===== src/rtl/lcd_update_sequencer.sv =====
// lcd_update_sequencer: HD44780 write-only bus driver. Runs the power-up/init sequence,
// then shows each new temperature byte as cursor-home plus three ASCII decimal digits.
`default_nettype none

module lcd_update_sequencer #(
   parameter int PWRUP_WAIT = 750000,
   parameter int EN_SETUP   = 2,
   parameter int EN_WIDTH   = 12,
   parameter int CMD_WAIT   = 2000,
   parameter int CLR_WAIT   = 82000
) (
   input  logic       clk,
   input  logic       rst,
   input  logic [7:0] value,
   input  logic       value_valid,
   output logic       rs,
   output logic       rw,
   output logic       en,
   output logic [7:0] data,
   output logic       init_done,
   output logic       busy
);

   localparam int MAXP01 = (PWRUP_WAIT > CLR_WAIT) ? PWRUP_WAIT : CLR_WAIT;
   localparam int MAXP02 = (MAXP01 > CMD_WAIT) ? MAXP01 : CMD_WAIT;
   localparam int MAXP03 = (MAXP02 > EN_WIDTH) ? MAXP02 : EN_WIDTH;
   localparam int MAXP   = (MAXP03 > EN_SETUP) ? MAXP03 : EN_SETUP;
   localparam int CW     = $clog2(MAXP + 1);

   typedef enum logic [1:0] {ST_PWRUP, ST_INIT, ST_IDLE, ST_UPDATE} state_t;
   typedef enum logic [1:0] {B_SETUP, B_PULSE, B_WAIT} bstate_t;

   state_t        state_q, state_d;
   bstate_t       bstate_q, bstate_d;
   logic [CW-1:0] cnt_q, cnt_d;
   logic [1:0]    idx_q, idx_d;
   logic          rs_q, rs_d;
   logic          en_q, en_d;
   logic [7:0]    data_q, data_d;
   logic          init_done_q, init_done_d;
   logic          busy_q, busy_d;
   logic          pend_q, pend_d;
   logic [7:0]    pend_val_q, pend_val_d;
   logic [3:0]    hun_q, hun_d, ten_q, ten_d, one_q, one_d;

   logic [7:0]    cap;
   logic [1:0]    nidx;
   logic [8:0]    nbyte;
   logic [CW-1:0] wait_last;

   // {rs, data} for byte i of the init or update sequence
   function automatic logic [8:0] byte_sel(input logic upd, input logic [1:0] i,
                                           input logic [3:0] h, input logic [3:0] t,
                                           input logic [3:0] o);
      logic [8:0] r;
      r = 9'h000;
      if (!upd) begin
         case (i)
            2'd0:    r = {1'b0, 8'h38};
            2'd1:    r = {1'b0, 8'h0C};
            2'd2:    r = {1'b0, 8'h01};
            default: r = {1'b0, 8'h06};
         endcase
      end else begin
         case (i)
            2'd0:    r = {1'b0, 8'h80};
            2'd1:    r = {1'b1, 4'h3, h};
            2'd2:    r = {1'b1, 4'h3, t};
            default: r = {1'b1, 4'h3, o};
         endcase
      end
      return r;
   endfunction

   assign cap       = pend_q ? pend_val_q : value;
   assign nidx      = idx_q + 2'd1;
   assign nbyte     = byte_sel(state_q == ST_UPDATE, nidx, hun_q, ten_q, one_q);
   assign wait_last = (data_q == 8'h01) ? CW'(CLR_WAIT - 1) : CW'(CMD_WAIT - 1);

   always_comb begin
      state_d     = state_q;
      bstate_d    = bstate_q;
      cnt_d       = cnt_q;
      idx_d       = idx_q;
      rs_d        = rs_q;
      en_d        = en_q;
      data_d      = data_q;
      init_done_d = init_done_q;
      busy_d      = busy_q;
      hun_d       = hun_q;
      ten_d       = ten_q;
      one_d       = one_q;

      case (state_q)
         ST_PWRUP: begin
            if (cnt_q == CW'(PWRUP_WAIT - 1)) begin
               state_d  = ST_INIT;
               bstate_d = B_SETUP;
               cnt_d    = '0;
               idx_d    = 2'd0;
               rs_d     = 1'b0;
               data_d   = 8'h38;
            end else begin
               cnt_d = cnt_q + 1'b1;
            end
         end
         ST_IDLE: begin
            busy_d = 1'b0;
            if (pend_q || value_valid) begin
               state_d  = ST_UPDATE;
               bstate_d = B_SETUP;
               busy_d   = 1'b1;
               cnt_d    = '0;
               idx_d    = 2'd0;
               rs_d     = 1'b0;
               data_d   = 8'h80;
               hun_d    = 4'(cap / 8'd100);
               ten_d    = 4'((cap / 8'd10) % 8'd10);
               one_d    = 4'(cap % 8'd10);
            end
         end
         default: begin
            // Byte sub-sequence shared by INIT and UPDATE
            case (bstate_q)
               B_SETUP: begin
                  if (cnt_q == CW'(EN_SETUP - 1)) begin
                     bstate_d = B_PULSE;
                     en_d     = 1'b1;
                     cnt_d    = '0;
                  end else begin
                     cnt_d = cnt_q + 1'b1;
                  end
               end
               B_PULSE: begin
                  if (cnt_q == CW'(EN_WIDTH - 1)) begin
                     bstate_d = B_WAIT;
                     en_d     = 1'b0;
                     cnt_d    = '0;
                  end else begin
                     cnt_d = cnt_q + 1'b1;
                  end
               end
               default: begin
                  if (cnt_q == wait_last) begin
                     cnt_d = '0;
                     if (idx_q == 2'd3) begin
                        state_d = ST_IDLE;
                        busy_d  = 1'b0;
                        if (state_q == ST_INIT) init_done_d = 1'b1;
                     end else begin
                        idx_d    = nidx;
                        bstate_d = B_SETUP;
                        rs_d     = nbyte[8];
                        data_d   = nbyte[7:0];
                     end
                  end else begin
                     cnt_d = cnt_q + 1'b1;
                  end
               end
            endcase
         end
      endcase
   end

   // One-deep pending slot; a strobe coinciding with a pending capture is re-pended
   always_comb begin
      pend_d     = pend_q;
      pend_val_d = pend_val_q;
      if (value_valid && (state_q != ST_IDLE || pend_q)) begin
         pend_d     = 1'b1;
         pend_val_d = value;
      end else if (state_q == ST_IDLE && pend_q) begin
         pend_d = 1'b0;
      end
   end

   always_ff @(posedge clk or negedge rst) begin
      if (!rst) begin
         state_q     <= ST_PWRUP;
         bstate_q    <= B_SETUP;
         cnt_q       <= '0;
         idx_q       <= 2'd0;
         rs_q        <= 1'b0;
         en_q        <= 1'b0;
         data_q      <= 8'h00;
         init_done_q <= 1'b0;
         busy_q      <= 1'b1;
         pend_q      <= 1'b0;
         pend_val_q  <= 8'h00;
         hun_q       <= 4'h0;
         ten_q       <= 4'h0;
         one_q       <= 4'h0;
      end else begin
         state_q     <= state_d;
         bstate_q    <= bstate_d;
         cnt_q       <= cnt_d;
         idx_q       <= idx_d;
         rs_q        <= rs_d;
         en_q        <= en_d;
         data_q      <= data_d;
         init_done_q <= init_done_d;
         busy_q      <= busy_d;
         pend_q      <= pend_d;
         pend_val_q  <= pend_val_d;
         hun_q       <= hun_d;
         ten_q       <= ten_d;
         one_q       <= one_d;
      end
   end

   assign rs        = rs_q;
   assign rw        = 1'b0;
   assign en        = en_q;
   assign data      = data_q;
   assign init_done = init_done_q;
   assign busy      = busy_q;

endmodule

`default_nettype wire


===== config.mk =====
export PLATFORM = asap7
export DESIGN_NAME = lcd_update_sequencer
export DESIGN_NICKNAME = d
export VERILOG_FILES = /design/src/rtl/lcd_update_sequencer.sv
export SDC_FILE = /design/constraint.sdc
export NUM_CORES = 1
export LEC_CHECK = 0
export BUFFER_PORTS_ARGS = -buffer_cell BUFx3_ASAP7_75t_R
export CORE_UTILIZATION = 46
export CORNER = TC
export CTS_BUF_LIST = BUFx4_ASAP7_75t_R
export CTS_CLUSTER_SIZE = 12
export DETAILED_ROUTE_END_ITERATION = 6
export PLACE_DENSITY = 0.65
export REMOVE_ABC_BUFFERS = 1
export SYNTH_ARGS = -nofsm -noshare
export SYNTH_HDL_FRONTEND = slang
export SYNTH_SLANG_ARGS = --single-unit

===== constraint.sdc =====
# times in ps, capacitances in fF
create_clock -name clk -period 480 [get_ports clk]
set_input_delay 24 -clock clk [delete_from_list [all_inputs] [get_ports clk]]
set_output_delay 24 -clock clk [all_outputs]
set_load 0.5 [all_outputs]

---- Yosys cells after proc, flatten, opt, wreduce, memory -nomap -nowiden ----
Cells that the tools add are included.
word-level totals
  bits in registers ....................... 59
  bits of input ports ..................... 11
  output and inout bits ................... 13
  logic and storage cells ................. 121
operators by class
  equal/unequal tests ..................... 23
  reductions and logical operators ........ 23
  div/mod/pow operators ................... 4
  multiplexer cells ....................... 52
  bitwise gates (word level) .............. 3
  add/sub/neg operators ................... 2
operator list
  kind                                                   count
  2-to-1 mux 20 bit                                      5
  one-hot mux 20 bit (2 select lines)                    2
  2-to-1 mux 8 bit                                       6
  2-to-1 mux 2 bit                                       14
  one-hot mux 9 bit (3 select lines)                     1
  adder 20 x 1 -> 20 bit, second input constant          1
  == test 20 x 1 -> 1 bit, second input constant         1
  == test 20 x 17 -> 1 bit                               1
  == test 20 bit, second input constant                  1
  == test 20 x 4 -> 1 bit, second input constant         1
  one-hot mux 6 bit (3 select lines)                     1
  2-to-1 mux 17 bit                                      1
  remainder unit 8 x 4 -> 8 bit, second input constant   2
  one-hot mux 2 bit (2 select lines)                     4
  one-hot mux 8 bit (2 select lines)                     1
  AND reduction 5 bit                                    3
  2-to-1 mux 1 bit                                       13
  inequality test 2 bit, second input constant           5
  2-to-1 mux 9 bit                                       1
  divider 8 x 4 -> 8 bit, second input constant          1
  divider 8 x 7 -> 8 bit, second input constant          1
  == test 2 bit, second input constant                   4
  == test 8 x 1 -> 1 bit, second input constant          1
  inequality test 4 x 3 -> 1 bit, second input constant  2
  other kinds (17)                                       34

---- Logic depth before layout (Yosys ltp) ----
Gate-level depths: netlist of the first run.
  depth after elaboration ................. 8
  gate-level depth with buffers ........... 10
  mapped depth without buffers ............ 7

---- Least setup slack after synthesis of the first run ----
Ideal clock, no wire load.
  kind .................................... flip-flop to flip-flop
  from .................................... register cnt_q[1]
  to ...................................... register cnt_q[19]
  data required time ...................... 461.5 ps
  arrival time ............................ 364.5 ps
  stages on the path, launching flop included .. 8
  setup slack ............................. 97.0 ps
  clock period less this slack ............ 383.0 ps
  path buffers ............................ 0
  setup time .............................. 18.5 ps
  cell sequence ........................... DFFASRHQNx1 OR5x1 OR5x1 OR4x1 OR3x1 OR2x2 XOR2x2 AND2x4
on the way
  longest elaborated chain between the ends .. 4
  elaborated cells on any way between the ends .. 11
  those cells by class .................... add/sub (1); eq/ne (4); mux (6)
ends and longest elaborated chain
  element                                               line           source
  start: declaration                                    35             logic [CW-1:0] cnt_q, cnt_d;
  start signal: assignment                              196            cnt_q <= cnt_d;
  adder 20 x 1 -> 20 bit, or another cell as far along  n/a
  2-to-1 mux 20 bit (on tied branches)                  144, 126, 135
  one-hot mux 20 bit (2 select lines)                   124            case (bstate_q)
  one-hot mux 20 bit (2 select lines) *                 94             case (state_q)
Every way passes the cells marked *; elsewhere a longest branch is shown, timed or not.
A chain may end at the register's enable or synchronous reset.

---- Worst setup path in the final report of the first run ----
  from .................................... register pend_q
  to ...................................... register one_q[1]
on the way
  longest elaborated chain between the ends .. 2
  elaborated cells on any way between the ends .. 4
  those cells by class .................... div (1); mux (1); reduce/logical (2)
ends and longest elaborated chain
  element                                                                      line     source
  start: declaration                                                           42       logic pend_q, pend_d;
  start signal: assignment                                                     203      pend_q <= pend_d;
  2-to-1 mux 8 bit / logical OR 1 bit (equally long branches)                  75, 109
  remainder unit 8 x 4 -> 8 bit / AND reduction 2 bit (equally long branches)  n/a
  end signal: assignment                                                       207      one_q <= one_d;
  end: declaration                                                             44       logic [3:0] hun_q, hun_d, ten_q, ten_d, one_q, one_d;
Several ways; a longest one is shown, not always the timed one.

==> metrics, run 1 <==
Routed M4 length=79 um; power per cell area=3590 mW/mm^2; vias=4,077; CTS H-tree lvls=2; Max Cap Violations=0; Placed Area=60.5 um^2; nature of the critical path endpoint=register; Achievable Freq=2370 MHz; gpl congestion=0.522; Placed Instances=553; # DRC=0; NetSw=81.4 uW; die outline height=12.9 um; core area=118 um^2; Async SR Flop Fraction=100%; total wire length=1030 um; Leak Pwr=49.6 nW; share of cells above drive strength 1=28.5%; CP arrival=479 ps; Reg power frac=41.7%; DR WL M3=503 um; root buffer cell=BUFx4; Slew Viols, Final=0; Synth Register Bits=55; clk buf depth=2; total track usage=7.74%; Mean Syn Cell Area=0.134 um^2; Critical Path RT=537 ps; DR pass1 iterations=4; first-pass GRT wire length=1720 um; most frequent cells in the layout=DFFASRHQNx1 (55), TIEHIx1 (55), NAND2x1 (51); Max FO, Critical Path=15; sw frac=36.2%; initial DRC count=117; Final HPWL DP=773 um; failing checks=negative hold slack; combinational share of power=26.6%; initial core utilization=46.7%; final core occ=53.2%; Die ar.=167 um^2; Critical Path Start Type=register; Clock Skews=5.36 ps; final design area excluding fillers=62.7 um^2; post-layout min period=422 ps; clk sinks=55; I/O pin cnt=24; ant diodes=0; Slew headroom=43.1%; Vias/cell=7.04; internal power=143 uW; Resize count post-CTS=0; Worst Hold Class=in -> async; Setup CP Type=reg -> reg; period utilization=88.0%; Worst-Margin Slew=182 ps; row count=40; die width=12.9 um; Nets=509; uppermost layer routed=M5; vias in the first global route=3,633; Hold WS=-0.740 ps; main flop type after synthesis=DFFASRHQNx1; final worst slack=57.8 ps; WL per Instance=1.78 um; post-synth cell types=37; clock network power share=31.7%; GRT Residual Overflow=0; Clock Latency Late Sink=62 ps; Final Setup Violations=0; final hold vios=5; Yosys warning total=1; run status=finished with violations; fin cells=579; Setup TNS=0 ps; post-synthesis sequential area ratio=37.9%; largest net degree at the start of global routing=56; CTS Buf Count=5; Post-Syn Area=55.1 um^2; post-route ant nets=0; setup repair after global routing missed its margin=no; dpl ws=65.0 ps; Clock Pin Slew Worst Setup and Hold Paths=32 ps; Routed M2 length=427 um; CTS tree=built; port bufs=21; Max rail drop VDD=0.00197 V; cells after synthesis=412; Area Growth Syn to Fin=13.8%
registers in the layout, indices dropped and copies added (netlist names):
name and count:
bstate_q 2, busy 1, cnt_q 20, data 6, en 1, hun_q 2
idx_q 2, init_done 1, one_q 4, pend_q 1, pend_val_q 8, rs 1
state_q 2, ten_q 4
stage by stage:
step	total power [mW]	hold slack, ps
6_report	0.225	-0.740
5_1_grt	0.233	4.44
4_1_cts	0.226	2.99
3_5_place_dp	0.154	51.0
3_3_place_gp	0.153	51.0
2_1_floorplan	0.144	-2.67
final cells by class:
class,count,area [um^2]
clock inverter,2,0.204
inverter,30,1.31
timing repair buffer,43,3.50
multi-input combinational,306,31.4
tie,57,2.49
tap,80,2.33
sequential,55,20.8
clock buffer,6,0.612
fill,650,55.1
per-layer routing:
| metal | vias up | track usage, % |
|---|---|---|
| M3 | 202 | 15.4 |
| M1 | 1579 | - |
| M6 | 0 | 0 |
| M5 | 0 | 1.63 |
| M7 | - | 0 |
| M2 | 2282 | 19.1 |
| M4 | 14 | 1.87 |
worst max-delay path: stages, from the launching register on:
cell	delay (ps)
DFFASRHQNx1	110
NAND2x1	57
AND4x1	68
AOI22x1	25
AO32x1	50
OA211x2	46
AO221x1	33
OA31x2	24
cells by family (layout without fill, tap and decap cells):
logic type                 after synthesis  in the layout  share of synthesized area, %
AOI/OAI and AO/OA                      122            122                          25.4
xor gates and xnor gates                 6              6                          1.75
adders and majority gates                2              2                         0.477
buffers and inverters                   49             81                          5.01
DFF                                     55             55                          37.9
other                                    2             57                         0.159
and+or+nand+nor                        176            176                          29.4
cells in the mapped netlist (2+ instances only):
master       instances  share of area (%)
MAJx2                2               0.48
OR2x2               11                1.7
AOI22x1              8                2.1
OR3x1               16                2.5
OAI21x1             16                3.4
XNOR2x2              2               0.58
DFFASRHQNx1         55                 38
AND2x2              30                4.8
AO32x1               4               0.85
AND5x1               4               0.85
NOR2x1              10                1.6
XOR2x2               4                1.2
AOI21x1              7                1.5
INVx1               30                2.4
AND4x1              11                2.0
BUFx2               17                2.3
NAND3x1              2               0.58
AO22x1               4               0.95
OA211x2             11                2.3
AO221x1              3               0.79
OR4x1                9                1.7
AO21x1              34                5.4
AND3x1              27                4.3
OA21x2              25                4.6
NAND2x1             51                8.1
AOI211x1             4                1.3
OR5x1                3               0.64
OA31x2               3                1.2
what timing repair did:
item / 4_1_cts / 5_1_grt
endpoints found under the hold margin: 64 / 0
hold buffers: 18 / 0
setup buffers: 0 / 0
path summary, 6_finish.rpt:
kind,from,slack (ps),depth (start not counted),end
worst max-delay path,pend_q,58,7,one_q[1]
worst min-delay path,rst,-0.7,2,pend_val_q[3]
worst min register to register,init_done,56,1,init_done
min in group clk,value_valid,9,3,pend_q
worst max register to register,pend_q,58,7,one_q[1]
max in group asynchronous,rst,401,2,busy
power groups by stage:
stage | combinational [mW] | sequential, mW | clock [mW]
6_report | 0.0597 | 0.0938 | 0.0714
5_1_grt | 0.0628 | 0.0938 | 0.0760
4_1_cts | 0.0595 | 0.0938 | 0.0726
3_5_place_dp | 0.0569 | 0.0970 | 0
3_3_place_gp | 0.0565 | 0.0970 | 0
2_1_floorplan | 0.0473 | 0.0968 | 0
No activity file was read; power rests on OpenSTA's default activity.
==> inputs of run 2 (changes only) <==
--- a/config.mk
+++ b/config.mk
@@ -12,7 +12,6 @@
 export CTS_CLUSTER_SIZE = 12
 export DETAILED_ROUTE_END_ITERATION = 6
 export PLACE_DENSITY = 0.65
-export REMOVE_ABC_BUFFERS = 1
 export SYNTH_ARGS = -nofsm -noshare
 export SYNTH_HDL_FRONTEND = slang
 export SYNTH_SLANG_ARGS = --single-unit
==> run 2 against run 1 <==
Maximum frequency up 4.7%. Cell count fell by 0.17%. The flow now finishes without violations. Core utilization grew 0.12 points. Die area is the same. Clock power is 2% lower. First-iteration DRC count is 39% lower.
==> metrics, run 2 (synthesis results as in run 1) <==
run status=completed; Pwr Total=223 uW; postcts setup bufs=0; Slew headroom=45.2%; Worst path top cell family by delay=simple AND/OR/NAND/NOR gates; first-pass GRT wire length=1730 um; final hold vios=0; Crit path top cell by count=OR5x1; period utilization=84.0%; CTS Buf Count=5; root buffer cell=BUFx4; Achievable Freq=2480 MHz; die width=12.9 um; post-layout min period=403 ps; dpl ws=82.7 ps; GRT busiest layer=M2; initial core utilization=46.7%; Clock Latency Late Sink=61 ps; largest net degree at the start of global routing=56; Setup CP Type=reg -> reg; final worst slack=76.9 ps; grt M3 use=15.5%; Worst Hold Class=in -> async; Max FO, Critical Path=8; Final Setup Violations=0; crit path max-delay cell type=DFFASRHQNx1; Largest stage delay, worst path=88 ps; Critical Path Start Type=register; Max Cap Violations=0; Die ar.=167 um^2; CTS H-tree lvls=2; GRT Residual Overflow=0; post-route ant nets=0; M2 GRT Util=19.3%; Worst-Margin Slew=175 ps; most frequent cells in the layout=DFFASRHQNx1 (55), TIEHIx1 (55), NAND2x1 (51); port bufs=21; initial DRC count=71; vias=4,023; Clock Skews=4.59 ps; Slew Viols, Final=0; Max rail drop VDD=0.00188 V; ant diodes=0; gpl congestion=0.532; Area Growth Syn to Fin=14.1%; total track usage=7.81%; Setup TNS=0 ps; power per cell area=3550 mW/mm^2; CP Cell Sequence=OR5x1 > OR5x1 > OR4x1 > OR3x1 > OR2x2 > XOR2x2 > AND2x4; CTS tree=built; Final HPWL DP=758 um; largest reg by FF count=cnt_q; Critical Path RT=529 ps; setup repair after global routing missed its margin=no; clk sinks=55; CP arrival=452 ps; Clock Pin Slew Worst Setup and Hold Paths=33 ps; clk buf depth=2; DR pass1 iterations=4; final core occ=53.3%; die outline height=12.9 um; row count=40; total wire length=1030 um; M4 usage=1.87%; Leak Pwr=49.6 nW; I/O pin cnt=24; Nets=508; core area=118 um^2; WL per Instance=1.78 um; # DRC=0; Worst Path Buf+Inv=0; nature of the critical path endpoint=register; Vias/cell=6.96; number of fillers in the final layout=689; max FFs per register=20; share of cells above drive strength 1=28.3%; vias in the first global route=3,693
## run 2: final timing paths
path,from,endpoint,slack [ps],cells past startpoint
max in group asynchronous,rst,busy,400,2
min in group clk,value_valid,pend_q,8,3
min,rst,one_q[1],0.6,2
min reg2reg,init_done,init_done,55,1
max reg2reg,cnt_q[1],cnt_q[19],77,7
max,cnt_q[1],cnt_q[19],77,7
## run 2: layout make-up
type                       instances  area [um^2]  share of cell area (%)
clock buffer                       5        0.510                   0.812
clock inverter                     3        0.481                   0.766
inverter                          30         1.31                    2.09
multi-input combinational        306         31.4                    49.9
sequential                        55         20.8                    33.2
tap                               80         2.33                    3.71
tie                               57         2.49                    3.97
timing repair buffer              42         3.47                    5.52
## run 2: stage by stage
stage	hold WS [ps]	cell area (um^2)	instances
4_1_cts	3.04	62.8	578
3_3_place_gp	51.1	60.5	552
2_1_floorplan	-2.67	57.5	467
6_report	0.552	62.8	578
3_5_place_dp	51.1	60.5	552
5_1_grt	1.37	62.8	578
## run 2: metal layers
layer | vias up | part of all wire, % | wire length, um
M7 | - | 0 | 0
M6 | 0 | 0 | 0
M5 | 0 | 1.7 | 17
M4 | 20 | 8.5 | 87
M3 | 197 | 48 | 492
M2 | 2229 | 42 | 429
M1 | 1577 | - | -
## run 2: what timing repair did
| action | CTS | global route |
|---|---|---|
| hold buffers | 18 | 0 |
| endpoints found under the hold margin | 65 | 0 |
| gates resized for setup | 0 | 0 |
## run 2: power breakdown
group,switching [mW],internal [mW],total (mW)
clock,0.0472,0.0226,0.0699
combinational,0.0334,0.0261,0.0596
sequential,0.00174,0.0920,0.0937
total,0.0824,0.141,0.223
==> inputs of run 3 (changes only) <==
--- a/config.mk
+++ b/config.mk
@@ -5,13 +5,14 @@
 export SDC_FILE = /design/constraint.sdc
 export NUM_CORES = 1
 export LEC_CHECK = 0
+export ABC_AREA = 1
 export BUFFER_PORTS_ARGS = -buffer_cell BUFx3_ASAP7_75t_R
 export CORE_UTILIZATION = 46
 export CORNER = TC
 export CTS_BUF_LIST = BUFx4_ASAP7_75t_R
 export CTS_CLUSTER_SIZE = 12
 export DETAILED_ROUTE_END_ITERATION = 6
-export PLACE_DENSITY = 0.65
+export PLACE_DENSITY = 0.67
 export SYNTH_ARGS = -nofsm -noshare
 export SYNTH_HDL_FRONTEND = slang
 export SYNTH_SLANG_ARGS = --single-unit
==> constraint.sdc (replaced) <==
# times in ps, capacitances in fF
create_clock -name clk -period 343 [get_ports clk]
set_input_delay 17.15 -clock clk [delete_from_list [all_inputs] [get_ports clk]]
set_output_delay 17.15 -clock clk [all_outputs]
set_load 0.5 [all_outputs]
==> run 3 against run 2 <==
The run now ends with negative hold slack, negative setup slack unresolved. Sequential cell count stayed put. Cell count rose by 20%. Wire length is 1.7% higher. Worst setup slack got worse by 200 ps. Maximum frequency shrank 13%. Largest cell class unchanged. Largest power group is now combinational logic.
==> metrics, run 3 <==
Yosys warning total=1; most common cell in the netlist=INVx1; WL per Instance=1.51 um; Largest stage delay, worst path=70 ps; die width=12.9 um; Die ar.=167 um^2; most common cell after layout, fill and taps aside=BUFx3; root buffer cell=BUFx4; Critical Path RT=386 ps; Async SR Flop Fraction=100%; final worst slack=-119 ps; Slew headroom=59.8%; vias in the first global route=3,935; # DRC=0; nature of the critical path endpoint=register; ant diodes=0; Vias/cell=6.14; Leak Pwr=63.8 nW; CTS H-tree lvls=2; main flop type after synthesis=DFFASRHQNx1; setup repair after global routing missed its margin=yes; largest net degree at the start of global routing=41; port bufs=21; GRT busiest layer=M2; crit path max-delay cell type=DFFASRHQNx1; Max FO, Critical Path=6; Synth Register Bits=55; CTS Buf Count=5; CTS tree=built; Hold WS=-2.11 ps; WP depth=17; Mean Syn Cell Area=0.126 um^2; die outline height=12.9 um; I/O pin cnt=24; Slew Viols, Final=0; clk buf depth=2; post-synth cell types=34; Critical Path Start=pend_q; share of cells above drive strength 1=35.1%; initial DRC count=99; Clock Latency Late Sink=62 ps; Nets=623; M2 GRT Util=18.8%; largest cells by area after synthesis=DFFASRHQNx1 (38%), AO21x1 (8.3%), NOR2x1 (8.0%); power per cell area=5480 mW/mm^2; Register-to-Register Path Depth=17; M4 usage=1.97%; first-pass GRT wire length=1740 um; CP arrival=505 ps; Setup TNS=-1073 ps; post-layout min period=462 ps; Worst Hold Class=in -> async; Worst path top cell family by delay=simple AND/OR/NAND/NOR gates; Post-Syn Area=54.8 um^2; grt M3 use=16.1%; clk sinks=55; Area Growth Syn to Fin=31.0%; row count=40; run status=finished with violations; Max Cap Violations=0; total track usage=7.84%; Achievable Freq=2160 MHz; final hold vios=2; R2R Path Start=pend_q; gpl congestion=0.563; Clock Skews=5.48 ps; post-synthesis sequential area ratio=38.1%; total wire length=1040 um; Final Setup Violations=15; initial core utilization=46.7%; Max rail drop VDD=0.00259 V; CP Cell Sequence=BUFx6f > AND2x4 > NOR2x2 > NOR2x1 > AOI211x1 > NOR2x2 > NAND2x2 > NAND2x1 > OAI21x1 > AOI21x1 > XOR2x2 > AOI211x1 > NOR2x1 > INVx1 > OAI21x1 > NAND2x1 > AOI21x1; failing checks=negative hold slack, negative setup slack; post-synth top area share=38.1%; period utilization=135%; cells after synthesis=434; dpl ws=-124 ps; post-route ant nets=0; Final HPWL DP=790 um; max FFs per register=20; core area=117 um^2; Setup crit end=one_q[1]; Clock Pin Slew Worst Setup and Hold Paths=31 ps; vias=4,257; Worst Path Buf+Inv=2; FF-to-FF End=one_q[1]; largest reg by FF count=cnt_q; GRT Residual Overflow=0; Critical Path Start Type=register; Post-synth top cells=INVx1 (67), DFFASRHQNx1 (55), AO21x1 (52), NOR2x1 (50), NAND2x1 (45); Worst-Margin Slew=129 ps; DR pass1 iterations=2; most frequent cells in the layout=BUFx3 (108), INVx1 (58), DFFASRHQNx1 (55), TIEHIx1 (55), AO21x1 (52); Reg2Reg Setup Slack=-119 ps; Yosys top cell by area=DFFASRHQNx1; Setup CP Type=reg -> reg
==> run 3: cell types whose count changed after synthesis, moves of 5 or more <==
cell / change
OA211x2: -9
AND2x2: -14
AOI22x1: -8
NAND2x1: -6
AO21x1: +18
NOR2x1: +40
OR3x1: -10
OA21x2: -12
AOI21x1: +5
OR2x2: -11
OR4x1: -8
INVx1: +37
==> run 3: cell type report <==
type,count,area (um^2)
Clock buffer,5,0.510
Tie cell,57,2.49
Clock inverter,3,0.233
Multi-Input combinational cell,290,30.4
Sequential cell,55,20.8
Inverter,70,3.32
Timing Repair Buffer,133,11.6
Tap cell,80,2.33
Fill cell,657,45.4
==> run 3: through the flow <==
step	power, mW	cells	area [um^2]	utilization, %	hold slack [ps]
after floorplan	0.248	489	57.6	-	-9.52
after global placement	0.288	644	66.4	56.7	42.0
after detailed placement	0.290	644	66.4	56.7	42.4
after CTS	0.390	679	70.0	59.7	1.74
after global routing	0.407	693	71.8	61.2	0.865
final	0.393	693	71.8	61.2	-2.11
==> run 3: report_power, final <==
group / leakage, nW / internal (mW) / switching [mW]
clock network: 0.853 / 0.0306 / 0.0643
logic: 54.3 / 0.0765 / 0.0936
registers: 8.70 / 0.125 / 0.00280
==> run 3: worst min path at each step <==
stage                     startpoint       endpoint  slack, ps  cells past startpoint
final                            rst      cnt_q[10]         -2                      3
after global routing             rst      cnt_q[10]        0.9                      3
after CTS                        rst      cnt_q[15]          2                      3
after detailed placement    value[2]  pend_val_q[2]         42                      2
after global placement      value[2]  pend_val_q[2]         42                      2
after floorplan                  rst           busy        -10                      0
==> run 3: repair_timing <==
| action | CTS | global route |
|---|---|---|
| setup buffers | 7 | 15 |
| pin swaps | 22 | 23 |
| resized for setup | 15 | 15 |
| cloned | 1 | 0 |
| hold buffers | 19 | 0 |
| hold endpoints to repair | 63 | 0 |
| endpoints found under the setup margin | 18 | 32 |
==> run 3: worst reg2reg max path: stages, from the launching register on <==
cell         delay (ps)
DFFASRHQNx1          70
BUFx6f               29
AND2x4               23
NOR2x2               12
NOR2x1               17
AOI211x1             39
NOR2x2               29
NAND2x2              18
NAND2x1              14
OAI21x1              15
AOI21x1              21
XOR2x2               47
AOI211x1             22
NOR2x1               31
INVx1                16
OAI21x1              18
NAND2x1              13
AOI21x1              13
==> run 3: logic make-up after synthesis <==
family          after synthesis  synth area share (%)
buf+inv                      87                  8.81
xor+xnor                      5                  1.46
compound gates              118                  22.7
simple gates                167                  28.8
other cells                   2                 0.160
flops                        55                  38.1
==> run 3: per-layer routing <==
metal  wire length, um  vias to the layer above
M1                   -                     1724
M2                 421                     2342
M3                 520                      181
M4                  90                       10
M5                  10                        0
M6                   0                        0
M7                   0                        -
